### src/rtl/aludec_pipe.sv
// ALU-control decoder with registered ID/EX boundary, reserved-funct flag,
// mul/div latency counter driving an E-stall request and a HI/LO hazard flag.

package aludec_pipe_pkg;
  localparam logic [3:0] R_TYPE_OP = 4'd0;
  localparam logic [3:0] ANDI_OP   = 4'd1;
  localparam logic [3:0] ORI_OP    = 4'd2;
  localparam logic [3:0] XORI_OP   = 4'd3;
  localparam logic [3:0] LUI_OP    = 4'd4;
  localparam logic [3:0] ADDI_OP   = 4'd5;
  localparam logic [3:0] ADDIU_OP  = 4'd6;
  localparam logic [3:0] SLTI_OP   = 4'd7;
  localparam logic [3:0] SLTIU_OP  = 4'd8;
  localparam logic [3:0] MFC0_OP   = 4'd9;
  localparam logic [3:0] MTC0_OP   = 4'd10;

  localparam logic [4:0] AND_CONTROL   = 5'd1;
  localparam logic [4:0] OR_CONTROL    = 5'd2;
  localparam logic [4:0] XOR_CONTROL   = 5'd3;
  localparam logic [4:0] NOR_CONTROL   = 5'd4;
  localparam logic [4:0] LUI_CONTROL   = 5'd5;
  localparam logic [4:0] ADD_CONTROL   = 5'd6;
  localparam logic [4:0] ADDU_CONTROL  = 5'd7;
  localparam logic [4:0] SUB_CONTROL   = 5'd8;
  localparam logic [4:0] SUBU_CONTROL  = 5'd9;
  localparam logic [4:0] SLT_CONTROL   = 5'd10;
  localparam logic [4:0] SLTU_CONTROL  = 5'd11;
  localparam logic [4:0] SLL_CONTROL   = 5'd12;
  localparam logic [4:0] SRL_CONTROL   = 5'd13;
  localparam logic [4:0] SRA_CONTROL   = 5'd14;
  localparam logic [4:0] SLLV_CONTROL  = 5'd15;
  localparam logic [4:0] SRLV_CONTROL  = 5'd16;
  localparam logic [4:0] SRAV_CONTROL  = 5'd17;
  localparam logic [4:0] MFHI_CONTROL  = 5'd18;
  localparam logic [4:0] MFLO_CONTROL  = 5'd19;
  localparam logic [4:0] MTHI_CONTROL  = 5'd20;
  localparam logic [4:0] MTLO_CONTROL  = 5'd21;
  localparam logic [4:0] MULT_CONTROL  = 5'd22;
  localparam logic [4:0] MULTU_CONTROL = 5'd23;
  localparam logic [4:0] DIV_CONTROL   = 5'd24;
  localparam logic [4:0] DIVU_CONTROL  = 5'd25;
  localparam logic [4:0] MFC0_CONTROL  = 5'd26;
  localparam logic [4:0] MTC0_CONTROL  = 5'd27;

  localparam logic [5:0] SLL_FUNCT   = 6'b000000;
  localparam logic [5:0] SRL_FUNCT   = 6'b000010;
  localparam logic [5:0] SRA_FUNCT   = 6'b000011;
  localparam logic [5:0] SLLV_FUNCT  = 6'b000100;
  localparam logic [5:0] SRLV_FUNCT  = 6'b000110;
  localparam logic [5:0] SRAV_FUNCT  = 6'b000111;
  localparam logic [5:0] MFHI_FUNCT  = 6'b010000;
  localparam logic [5:0] MTHI_FUNCT  = 6'b010001;
  localparam logic [5:0] MFLO_FUNCT  = 6'b010010;
  localparam logic [5:0] MTLO_FUNCT  = 6'b010011;
  localparam logic [5:0] MULT_FUNCT  = 6'b011000;
  localparam logic [5:0] MULTU_FUNCT = 6'b011001;
  localparam logic [5:0] DIV_FUNCT   = 6'b011010;
  localparam logic [5:0] DIVU_FUNCT  = 6'b011011;
  localparam logic [5:0] ADD_FUNCT   = 6'b100000;
  localparam logic [5:0] ADDU_FUNCT  = 6'b100001;
  localparam logic [5:0] SUB_FUNCT   = 6'b100010;
  localparam logic [5:0] SUBU_FUNCT  = 6'b100011;
  localparam logic [5:0] AND_FUNCT   = 6'b100100;
  localparam logic [5:0] OR_FUNCT    = 6'b100101;
  localparam logic [5:0] XOR_FUNCT   = 6'b100110;
  localparam logic [5:0] NOR_FUNCT   = 6'b100111;
  localparam logic [5:0] SLT_FUNCT   = 6'b101010;
  localparam logic [5:0] SLTU_FUNCT  = 6'b101011;
endpackage

module aludec_pipe #(
  parameter int OP_W    = 4,
  parameter int CTRL_W  = 5,
  parameter int MUL_LAT = 1,
  parameter int DIV_LAT = 36
) (
  input  logic              clk,
  input  logic              rst,
  input  logic [31:0]       instrD,
  input  logic [OP_W-1:0]   aluopD,
  input  logic              validD,
  input  logic              stallE,
  input  logic              flushE,
  output logic [CTRL_W-1:0] alucontrolE,
  output logic              validE,
  output logic              riE,
  output logic              md_stall_req,
  output logic              md_doneE,
  output logic              hilo_hazardD
);
  import aludec_pipe_pkg::*;

  localparam logic [7:0] MUL_INIT = 8'(MUL_LAT - 1);
  localparam logic [7:0] DIV_INIT = 8'(DIV_LAT - 1);

  logic [5:0]        w_funct;
  logic [4:0]        w_ctrl;
  logic              w_riD;
  logic              w_is_mul;
  logic              w_is_div;
  logic              w_is_hilo;
  logic              w_busy;
  logic              w_load;
  logic              w_unused;
  logic [CTRL_W-1:0] r_ctrl;
  logic              r_valid;
  logic              r_ri;
  logic [7:0]        r_cnt;
  logic              r_done;

  assign w_funct  = instrD[5:0];
  assign w_unused = ^instrD[31:6];

  always_comb begin
    w_ctrl = '0;
    w_riD  = 1'b0;
    if (validD) begin
      case (aluopD)
        OP_W'(ANDI_OP):  w_ctrl = AND_CONTROL;
        OP_W'(ORI_OP):   w_ctrl = OR_CONTROL;
        OP_W'(XORI_OP):  w_ctrl = XOR_CONTROL;
        OP_W'(LUI_OP):   w_ctrl = LUI_CONTROL;
        OP_W'(ADDI_OP):  w_ctrl = ADD_CONTROL;
        OP_W'(ADDIU_OP): w_ctrl = ADDU_CONTROL;
        OP_W'(SLTI_OP):  w_ctrl = SLT_CONTROL;
        OP_W'(SLTIU_OP): w_ctrl = SLTU_CONTROL;
        OP_W'(MFC0_OP):  w_ctrl = MFC0_CONTROL;
        OP_W'(MTC0_OP):  w_ctrl = MTC0_CONTROL;
        OP_W'(R_TYPE_OP): begin
          case (w_funct)
            AND_FUNCT:   w_ctrl = AND_CONTROL;
            OR_FUNCT:    w_ctrl = OR_CONTROL;
            XOR_FUNCT:   w_ctrl = XOR_CONTROL;
            NOR_FUNCT:   w_ctrl = NOR_CONTROL;
            SLL_FUNCT:   w_ctrl = SLL_CONTROL;
            SRL_FUNCT:   w_ctrl = SRL_CONTROL;
            SRA_FUNCT:   w_ctrl = SRA_CONTROL;
            SLLV_FUNCT:  w_ctrl = SLLV_CONTROL;
            SRLV_FUNCT:  w_ctrl = SRLV_CONTROL;
            SRAV_FUNCT:  w_ctrl = SRAV_CONTROL;
            MFHI_FUNCT:  w_ctrl = MFHI_CONTROL;
            MFLO_FUNCT:  w_ctrl = MFLO_CONTROL;
            MTHI_FUNCT:  w_ctrl = MTHI_CONTROL;
            MTLO_FUNCT:  w_ctrl = MTLO_CONTROL;
            ADD_FUNCT:   w_ctrl = ADD_CONTROL;
            ADDU_FUNCT:  w_ctrl = ADDU_CONTROL;
            SUB_FUNCT:   w_ctrl = SUB_CONTROL;
            SUBU_FUNCT:  w_ctrl = SUBU_CONTROL;
            SLT_FUNCT:   w_ctrl = SLT_CONTROL;
            SLTU_FUNCT:  w_ctrl = SLTU_CONTROL;
            MULT_FUNCT:  w_ctrl = MULT_CONTROL;
            MULTU_FUNCT: w_ctrl = MULTU_CONTROL;
            DIV_FUNCT:   w_ctrl = DIV_CONTROL;
            DIVU_FUNCT:  w_ctrl = DIVU_CONTROL;
            default:     w_riD  = 1'b1;
          endcase
        end
        default: ;
      endcase
    end
  end

  assign w_is_mul  = (w_ctrl == MULT_CONTROL) || (w_ctrl == MULTU_CONTROL);
  assign w_is_div  = (w_ctrl == DIV_CONTROL)  || (w_ctrl == DIVU_CONTROL);
  assign w_is_hilo = (w_ctrl == MFHI_CONTROL) || (w_ctrl == MFLO_CONTROL) ||
                     (w_ctrl == MTHI_CONTROL) || (w_ctrl == MTLO_CONTROL);

  // Stall request depends on the counter alone, never on stallE/flushE.
  assign w_busy       = (r_cnt != '0);
  assign md_stall_req = w_busy;
  assign w_load       = !flushE && !stallE && !w_busy;

  always_ff @(posedge clk or posedge rst) begin
    if (rst) begin
      r_ctrl  <= '0;
      r_valid <= 1'b0;
      r_ri    <= 1'b0;
    end else if (flushE) begin
      r_ctrl  <= '0;
      r_valid <= 1'b0;
      r_ri    <= 1'b0;
    end else if (w_load) begin
      r_ctrl  <= CTRL_W'(w_ctrl);
      r_valid <= validD;
      r_ri    <= w_riD;
    end
  end

  // A unit latency never raises busy, so its done pulse is issued at load time.
  always_ff @(posedge clk or posedge rst) begin
    if (rst) begin
      r_cnt  <= '0;
      r_done <= 1'b0;
    end else if (flushE) begin
      r_cnt  <= '0;
      r_done <= 1'b0;
    end else if (w_busy) begin
      r_cnt  <= r_cnt - 8'd1;
      r_done <= (r_cnt == 8'd1);
    end else if (w_load && w_is_mul) begin
      r_cnt  <= MUL_INIT;
      r_done <= (MUL_LAT == 1);
    end else if (w_load && w_is_div) begin
      r_cnt  <= DIV_INIT;
      r_done <= (DIV_LAT == 1);
    end else begin
      r_done <= 1'b0;
    end
  end

  assign alucontrolE  = r_ctrl;
  assign validE       = r_valid;
  assign riE          = r_ri;
  assign md_doneE     = r_done;
  assign hilo_hazardD = validD && w_is_hilo && (w_busy || r_done);

endmodule

### config.mk
export PLATFORM = ihp-sg13g2
export DESIGN_NAME = aludec_pipe
export DESIGN_NICKNAME = d
export VERILOG_FILES = /design/src/rtl/aludec_pipe.sv
export SDC_FILE = /design/constraint.sdc
export NUM_CORES = 1
export LEC_CHECK = 0
export CAP_MARGIN = 20
export CORE_AREA = 18 18 110 113
export CTS_BUF_LIST = sg13g2_buf_16
export CTS_CLUSTER_DIAMETER = 30
export DETAILED_ROUTE_END_ITERATION = 10
export DIE_AREA = 0 0 128 131
export DONT_BUFFER_PORTS = 1
export PLACE_DENSITY = 0.53
export SYNTH_ARGS = -nofsm -noshare
export SYNTH_HDL_FRONTEND = slang
export SYNTH_SLANG_ARGS = --single-unit
### constraint.sdc
create_clock -name clk -period 1.31 [get_ports clk]
set_clock_uncertainty 0.05 [all_clocks]
set_input_delay 0.0655 -clock clk [delete_from_list [all_inputs] [get_ports clk]]
set_output_delay 0.0655 -clock clk [all_outputs]
set_load 0.05 [all_outputs]
==> flow_summary.toml, run 1 <==
[clock_tree]
path_clk_slew_ns = 0.02
clock_sinks = 16
root_buffer = "buf_16"
cts_tree = "done"
cts_setup_buffers = 0
cts_max_level = 2
clock_path_buffers = 2
clock_latency_ns = 0.13
numCtsBuffers = 5

[timing]
drv_fanout = 0
tns_ns = 0
relSlewSlack = 0.9023
worst_pin_slew_ns = 0.2450
min_period_over_period = 0.9423
slew_violations = 0
hold_viol_final = 0
max_clock_freq_mhz = 810.1
fin_ws_ns = 0.07558
finalSetupViolCount = 0
min_period_ns = 1.234

[place]
pre_cts_slack_ns = 0.1293
gp_congestion = 0.4692
placed_area_um2 = 2333
dp_hpwl_mm = 3.660
port-buffer-count = 0

[synth]
synthDistinctLibCells = 31
syn_nets = 221
synth_top_area_share = 0.3193
synthTopCellsByArea = "dfrbpq_1 (32%), o21ai_1 (8.5%), buf_8 (6.7%)"
synth_area_um2 = 2455
synth_area_leader_cell = "dfrbpq_1"
ys_warn_count = 1
yosys_register_bits = 16
syn_avg_cell_area_um2 = 13.64
syn_inst = 180
yosysSeqAreaShare = 0.3193

[critical_path]
reg2regPathDepth = 6
reg2reg_to = "r_cnt[6]"
critPathMaxFanout = 5
rrSetupSlack_ns = 0.14
cp_data_arrival_time_ns = 1.12
worst_r2r_startpoint = "r_cnt[0]"
setup.worst_path.start = "r_cnt[2]"
cp-end-kind = "primary output"
startpoint_type = "flop"
crit_type = "reg -> out"
critPathRequiredTime_ns = 1.19

[die]
taps = 0
die_w_um = 128
io_pins = 51
die_h_um = 131
core_area_um2 = 8317
num_rows = 24
dieArea_um2 = 16770
start_util = 0.2952

[cells_and_area]
area_growth_pct = 5.469
layout.nets = 227
layout_common_cells = "o21ai_1 (23), nor2_1 (17), dfrbpq_1 (16), a21oi_1 (14), nand2_1 (11)"
insertedDiodeCount = 0
final_common_cell = "o21ai_1"
stdcell_area_um2 = 2589
drive_above_1_share = 0.08696

[routing]
drtIter0Drc = 107
metal2_length_mm = 2.642
wl_metal3_mm = 2.053
top_layer = "Metal4"
post_drt_wl_per_cell_um = 25.66
num_vias = 1201
ant_nets = 0
viasPerCell = 6.527
drc = 0
first_pass_iters = 4
postRouteWirelength_mm = 4.722
wl_metal4_um = 26

[global_routing]
antenna_found_initial = 0
track_usage = 0.03930
grt_pass1_wl_mm = 7.300
grt_pass1_vias = 1225
gr-total-overflow = 0
grt_start_max_net_pins = 18

[power_and_ir_drop]
p_leak_uw = 0.3711
ir_drop_uv = 7170
power.density_nw_per_um2 = 781.3

[hold_path]
hold_depth = 2
min_to = "r_cnt[0]"
hp-start = "flushE"
hp-class = "in -> reg"

[flow_run]
max_cap_violations = 0

[status]
outcome = "finished clean"
[metal layers]
layer / vias to the layer above / GRT usage
Metal1: 649 / -
Metal5: - / 0
Metal3: 6 / 0.06310
Metal2: 546 / 0.09734
Metal4: 0 / 0
[logic make-up after synthesis]
group                  Yosys count  synth area share
XOR/XNOR                         3           0.01774
flip-flops                      16            0.3193
multiplexers                     2           0.01478
buffers and inverters           17           0.09682
AND/OR/NAND/NOR                 90            0.3341
AO/OA/AOI/OAI                   52            0.2173
[worst max path at each step]
stage / to / slack [ns]
2_1_floorplan: hilo_hazardD / 0.05
3_3_place_gp: r_cnt[6] / 0.14
3_5_place_dp: r_cnt[6] / 0.13
4_1_cts: hilo_hazardD / 0.02
5_1_grt: hilo_hazardD / -0.02
6_report: hilo_hazardD / 0.08
[critical path, cell delays in order (launching register included)]
cell      delay [ns]
dfrbpq_1        0.20
nor4_2          0.19
and2_2          0.18
nand2_1         0.07
or2_1           0.12
nand3_1         0.06
a21oi_1         0.06
buf_8           0.11
[report_power, final]
part           switching [µW]  internal (µW)
clock network             169            554
registers                82.5            792
logic                     247            178
[timing repair]
action / in CTS / in global routing
endpoints found under the hold margin: 3 / 0
setup endpoints to repair: 1 / 1
hold buffers: 1 / 0
gates resized for setup: 1 / 1
[synthesized netlist by cell type (all sizes together)]
cell and count:
or2 7, nor2 17, o21ai 23, or3 1, inv 8, a21o 9
xnor2 2, nor3 6, nand3 7, dfrbpq 16, a21oi 15, and2 9
nand3b 2, xor2 1, nor2b 10, nand2b 11, nor4 5, a221oi 4
and4 1, a22oi 1, nand2 11, buf 9, mux2 2, nand4 3
[state kept, by name, indices dropped and copies added (netlist names)]
| name | flops |
|---|---|
| alucontrolE | 5 |
| r_cnt | 8 |
| validE | 1 |
| md_doneE | 1 |
| riE | 1 |
[cell type report]
cell class | count | area (µm²)
Clock buffer | 5 | 226.8
Multi-Input combinational cell | 147 | 1446
Inverter | 8 | 48.99
Sequential cell | 16 | 783.8
Timing Repair Buffer | 8 | 83.46
Fill cell | 558 | 5728
[metrics by stage]
| stage | hold WS, ns | power, µW | std cells | util |
|---|---|---|---|---|
| 4_1_cts | 0.01627 | 2030 | 184 | 0.3100 |
| 6_report | 0.02403 | 2023 | 184 | 0.3113 |
| 2_1_floorplan | 0.06822 | 1231 | 180 | - |
| 3_3_place_gp | 0.07270 | 1291 | 178 | 0.2805 |
| 5_1_grt | 0.01322 | 2113 | 184 | 0.3113 |
| 3_5_place_dp | 0.07655 | 1293 | 178 | 0.2805 |
No activity file was read; power rests on OpenSTA's default activity.
==> inputs of run 2 (changes only) <==
--- a/config.mk
+++ b/config.mk
@@ -12,7 +12,7 @@
 export DETAILED_ROUTE_END_ITERATION = 10
 export DIE_AREA = 0 0 128 131
 export DONT_BUFFER_PORTS = 1
-export PLACE_DENSITY = 0.53
+export PLACE_DENSITY = 0.54
 export SYNTH_ARGS = -nofsm -noshare
 export SYNTH_HDL_FRONTEND = slang
 export SYNTH_SLANG_ARGS = --single-unit
==> constraint.sdc (replaced) <==
create_clock -name clk -period 1.1 [get_ports clk]
set_clock_uncertainty 0.05 [all_clocks]
set_input_delay 0.055 -clock clk [delete_from_list [all_inputs] [get_ports clk]]
set_output_delay 0.055 -clock clk [all_outputs]
set_load 0.05 [all_outputs]
==> run 2 against run 1 <==
The run now ends with negative setup slack unresolved; routed wire length up 3.6%; sequential share of layout area down 2.2 points; hold slack worse by 0.010 ns; setup slack worse by 0.14 ns; power up 29%; first-iteration DRC count down 31%; cell area up 8.3%; utilization up 2.6 points; die area unchanged; flip-flop and latch count unchanged; cell count up 14%; clock power up 19%; critical path type unchanged; largest power group unchanged.
==> flow_summary.toml, run 2 (synthesized netlist as in run 1, its figures left out) <==
[status]
outcome = "finished with violations"
violations = "negative setup slack"

[routing]
post_drt_wl_per_cell_um = 23.40
postRouteWirelength_mm = 4.890
drtIter0Drc = 74
drc = 0
wl_metal4_um = 27
viasPerCell = 6.230
wl_metal3_mm = 2.154
metal2_length_mm = 2.707
first_pass_iters = 4
num_vias = 1302
ant_nets = 0

[cells_and_area]
insertedDiodeCount = 0
fill_cells = 574
drive_above_1_share = 0.1196
fin_util = 0.3373
largest_reg_flops = 8
top_register = "r_cnt"
layout_common_cells = "buf_1 (27), o21ai_1 (23), nor2_1 (17), dfrbpq_1 (14), a21oi_1 (13)"
final_common_cell = "buf_1"
area_growth_pct = 14.26
stdcell_area_um2 = 2805
layout.nets = 252

[critical_path]
critPathRequiredTime_ns = 1.00
worstPathCellList = "nor4_2 -> buf_2 -> and2_2 -> nand2_2 -> or2_1 -> nand3_1 -> a21oi_2"
max_stage_delay_ns = 0.18
reg2reg_to = "alucontrolE[0]"
startpoint_type = "flop"
reg2regPathDepth = 7
critPathMaxFanout = 3
rrSetupSlack_ns = -0.05
crit_type = "reg -> out"
critPathSlowestCell = "dfrbpq_2"
cp_data_arrival_time_ns = 1.06
cp-end-kind = "primary output"
worst_r2r_startpoint = "r_cnt[7]"

[hold_path]
hp-class = "in -> reg"
min_to = "r_cnt[0]"
hp-start = "flushE"
hold_depth = 2

[global_routing]
track_usage = 0.04094
grt_pass1_wl_mm = 7.768
grt_start_max_net_pins = 18
gr-total-overflow = 0
antenna_found_initial = 0
grt_pass1_vias = 1275

[timing]
finalSetupViolCount = 6
relSlewSlack = 0.9007
max_clock_freq_mhz = 856.3
hold_viol_final = 0
slew_violations = 0
rsz0062_at_grt = "true"
worst_pin_slew_ns = 0.2490
drv_fanout = 0
min_period_ns = 1.168
min_period_over_period = 1.062
fin_ws_ns = -0.06776

[die]
die_h_um = 131
io_pins = 51
start_util = 0.2952
core_area_um2 = 8317
num_rows = 24
dieArea_um2 = 16770
taps = 0
die_w_um = 128

[power_and_ir_drop]
power.density_nw_per_um2 = 930.4
p_switching_uw = 653.4
p_sw_frac = 0.2504
p_leak_uw = 0.3558
clkPwrFrac = 0.330
internal_power_uw = 1956
seq_power_share = 0.388
comb_power_share = 0.281
ir_drop_uv = 6840

[clock_tree]
root_buffer = "buf_16"
cts_tree = "done"
clock_path_buffers = 2
clock_latency_ns = 0.13
cts_max_level = 2
numCtsBuffers = 5
path_clk_slew_ns = 0.02
clock_sinks = 16

[place]
port-buffer-count = 0
dp_hpwl_mm = 3.767
gp_congestion = 0.4702
placed_area_um2 = 2491

[flow_run]
max_cap_violations = 0
## run 2: layer usage
| metal | track usage | share of wire |
|---|---|---|
| Metal5 | 0 | 0 |
| Metal4 | 0 | 0.0055 |
| Metal3 | 0.06548 | 0.44 |
| Metal2 | 0.1017 | 0.55 |
## run 2: worst max path at each step
| stage | end | cells after the start | from | slack [ns] |
|---|---|---|---|---|
| 2_1_floorplan | hilo_hazardD | 6 | r_cnt[2] | 0.02 |
| 3_3_place_gp | hilo_hazardD | 8 | r_cnt[7] | -0.004 |
| 3_5_place_dp | hilo_hazardD | 8 | r_cnt[7] | 0.01 |
| 5_1_grt | alucontrolE[1] | 7 | r_cnt[7] | -0.13 |
| 4_1_cts | alucontrolE[0] | 7 | r_cnt[7] | -0.04 |
| 6_report | hilo_hazardD | 7 | r_cnt[7] | -0.07 |
## run 2: stage by stage
stage / setup TNS [ns] / hold WS, ns / power [µW] / worst slack, ns / cells
3_5_place_dp: 0 / 0.07031 / 1645 / 0.01001 / 199
2_1_floorplan: 0 / 0.05772 / 1473 / 0.01771 / 180
5_1_grt: -1.038 / 0.02257 / 2711 / -0.1278 / 209
3_3_place_gp: -0.003828 / 0.07456 / 1646 / -0.003828 / 199
6_report: -0.1901 / 0.01385 / 2610 / -0.06776 / 209
4_1_cts: -0.1203 / 0.01010 / 2584 / -0.04441 / 207
## run 2: final cells by class
type                    instances  area [µm²]  area share
inverters                       8       48.99     0.01746
flip-flops and latches         16       787.5      0.2807
repair buffers                 33       283.0      0.1009
clock buffers                   5       226.8     0.08085
multi-input cells             147        1459      0.5201
## run 2: repair_timing
action	in CTS	in global routing
gates cloned	0	0
setup buffers	3	2
hold buffers	1	0
endpoints found under the hold margin	3	0
resized for setup	3	2
pin swaps	2	2
setup endpoints to repair	3	12
## run 2: power groups by stage
| stage | Combinational (µW) | Sequential, µW | Clock [µW] |
|---|---|---|---|
| 2_1_floorplan | 433 | 1040 | 0 |
| 3_3_place_gp | 633 | 1010 | 0 |
| 3_5_place_dp | 631 | 1010 | 0 |
| 4_1_cts | 703 | 1010 | 869 |
| 5_1_grt | 797 | 1020 | 892 |
| 6_report | 735 | 1010 | 862 |
## run 2: worst max-delay path, delay by kind of cell, from the launching register on
family	cells	cell delay [ns]
and+or+nand+nor	5	0.53
buffers and inverters	1	0.11
DFF	1	0.18
AOI/OAI and AO/OA	1	0.10
==> inputs of run 3 (changes only) <==
--- a/config.mk
+++ b/config.mk
@@ -6,13 +6,13 @@
 export NUM_CORES = 1
 export LEC_CHECK = 0
 export CAP_MARGIN = 20
-export CORE_AREA = 18 18 110 113
+export CORE_AREA = 18 18 90 93
 export CTS_BUF_LIST = sg13g2_buf_16
 export CTS_CLUSTER_DIAMETER = 30
 export DETAILED_ROUTE_END_ITERATION = 10
-export DIE_AREA = 0 0 128 131
+export DIE_AREA = 0 0 108 111
 export DONT_BUFFER_PORTS = 1
-export PLACE_DENSITY = 0.54
+export PLACE_DENSITY = 0.76
 export SYNTH_ARGS = -nofsm -noshare
 export SYNTH_HDL_FRONTEND = slang
 export SYNTH_SLANG_ARGS = --single-unit
==> run 3 against run 2 <==
The run still ends with negative setup slack unresolved; die area decreased by 29%; setup slack improved by 0.044 ns; flip-flop and latch count unchanged; hold slack improved by 0.0060 ns; global-route usage increased by 1.7 points; register-to-register slack improved by 0.03 ns; clock-buffer cell count unchanged; sequential power about the same; critical path depth unchanged; utilization increased by 21 points.
==> flow_summary.toml, run 3 (synthesized netlist as in run 1, its figures left out) <==
[critical_path]
cp_data_arrival_time_ns = 1.02
max_stage_delay_ns = 0.18
worstPathCellList = "nor4_2 -> and2_2 -> nand2_2 -> or2_1 -> nand3_1 -> a21oi_2 -> buf_8"
crit_type = "reg -> out"
startpoint_type = "flop"
worst_r2r_startpoint = "r_cnt[2]"
path_buf_inv = 1
critical_path.top_delay_family = "simple AND/OR/NAND/NOR gates"
setup.worst_path.start = "r_cnt[2]"
critPathMaxFanout = 2
cp-end-kind = "primary output"
critPathSlowestCell = "dfrbpq_2"
critPathRequiredTime_ns = 1.00

[routing]
drc = 0
post_drt_wl_per_cell_um = 22.92
ant_nets = 0
postRouteWirelength_mm = 4.722
viasPerCell = 6.456
drtIter0Drc = 93
first_pass_iters = 4
num_vias = 1330

[status]
violations = "negative setup slack"
outcome = "finished with violations"

[timing]
relSlewSlack = 0.9000
worst_pin_slew_ns = 0.2508
tns_ns = -0.04175
rsz0062_at_grt = "true"
finalSetupViolCount = 2
hold_slack_ns = 0.01984
drv_fanout = 0
max_clock_freq_mhz = 889.7
fin_ws_ns = -0.02396
hold_viol_final = 0
min_period_over_period = 1.022
slew_violations = 0
min_period_ns = 1.124

[hold_path]
hp-start = "flushE"
hp-class = "in -> reg"

[clock_tree]
cts_tree = "done"
path_clk_slew_ns = 0.02
cts_max_level = 2
numCtsBuffers = 5
clock_path_buffers = 2
clock_latency_ns = 0.13
root_buffer = "buf_16"
clock_sinks = 16

[cells_and_area]
area_growth_pct = 13.90
fin_util = 0.5443
final_common_cell = "buf_1"
top_register = "r_cnt"
insertedDiodeCount = 0
layout.nets = 249
largest_reg_flops = 8
drive_above_1_share = 0.1214
layout_common_cells = "buf_1 (24), o21ai_1 (23), nor2_1 (17), dfrbpq_1 (14), a21oi_1 (13)"

[power_and_ir_drop]
power.density_nw_per_um2 = 929.9
p_total_uw = 2600
ir_drop_uv = 21900
internal_power_uw = 1938
clkPwrFrac = 0.330
p_switching_uw = 661.6
p_leak_uw = 0.1624
seq_power_share = 0.391
comb_power_share = 0.279
p_sw_frac = 0.2544

[global_routing]
grt_pass1_vias = 1291
grt_pass1_wl_mm = 7.797
antenna_found_initial = 0
gr-total-overflow = 0
grt_start_max_net_pins = 18
track_usage = 0.05786

[place]
port-buffer-count = 0
dp_hpwl_mm = 3.655
gp_congestion = 0.4948

[die]
num_rows = 19
start_util = 0.4779
core_area_um2 = 5137
die_h_um = 111
die_w_um = 108
dieArea_um2 = 11990
io_pins = 51
taps = 0

[flow_run]
max_cap_violations = 0
run 3: cell count changes in the layout (fill, tap and decap cells not counted):
cell / before / now
buf_4: 2 / 1
nor3_2: 0 / 1
nor2b_1: 9 / 10
buf_8: 1 / 2
nor2b_2: 1 / 0
nor3_1: 6 / 5
buf_1: 27 / 24
run 3: worst register-to-register path, delay by kind of cell, from the launching register on:
family                 cells  stage delay [ns]
AND/OR/NAND/NOR            4             0.57
AO/OA/AOI/OAI              1             0.10
buffers and inverters      1             0.11
flip-flops                 1             0.18
run 3: path summary, 6_finish.rpt:
check	to	slack, ns	cells after the start
max	hilo_hazardD	-0.02	7
min	r_cnt[0]	0.02	2
max reg2reg	alucontrolE[0]	-0.02	6
min reg2reg	r_cnt[7]	0.23	2
max in group asynchronous	r_cnt[4]	0.68	2
min in group asynchronous	r_cnt[0]	0.04	1
run 3: final cells by class:
| cell class | count | area [µm²] |
|---|---|---|
| inverters | 8 | 48.99 |
| multi-input cells | 147 | 1462 |
| flip-flops and latches | 16 | 787.5 |
| repair buffers | 30 | 270.3 |
| clock buffers | 5 | 226.8 |
| fillers | 297 | 2341 |
run 3: power groups by stage:
stage | registers, µW | clock network (µW) | logic [µW]
after floorplan | 1040 | 0 | 433
after global placement | 1010 | 0 | 557
after detailed placement | 1010 | 0 | 578
after CTS | 1020 | 868 | 645
after global routing | 1030 | 899 | 790
final | 1020 | 858 | 725
run 3: through the flow:
step | worst slack, ns | area [µm²] | cells
final | -0.02396 | 2796 | 206
after CTS | -0.02360 | 2734 | 202
after detailed placement | -0.04722 | 2437 | 191
after floorplan | 0.01771 | 2464 | 180
after global placement | -0.02377 | 2437 | 191
after global routing | -0.08282 | 2796 | 206
run 3: timing repair:
action / CTS / global route
setup endpoints to repair: 12 / 14
hold buffers: 1 / 0
setup buffers: 5 / 5
pin swaps: 4 / 9
gates resized for setup: 4 / 4
endpoints found under the hold margin: 3 / 0
run 3: metal layers:
| metal | track usage | wire length (µm) | vias up |
|---|---|---|---|
| Metal5 | 0 | 0 | - |
| Metal4 | 0.003271 | 166 | 0 |
| Metal3 | 0.07656 | 1873 | 32 |
| Metal2 | 0.1660 | 2682 | 606 |
| Metal1 | - | - | 692 |
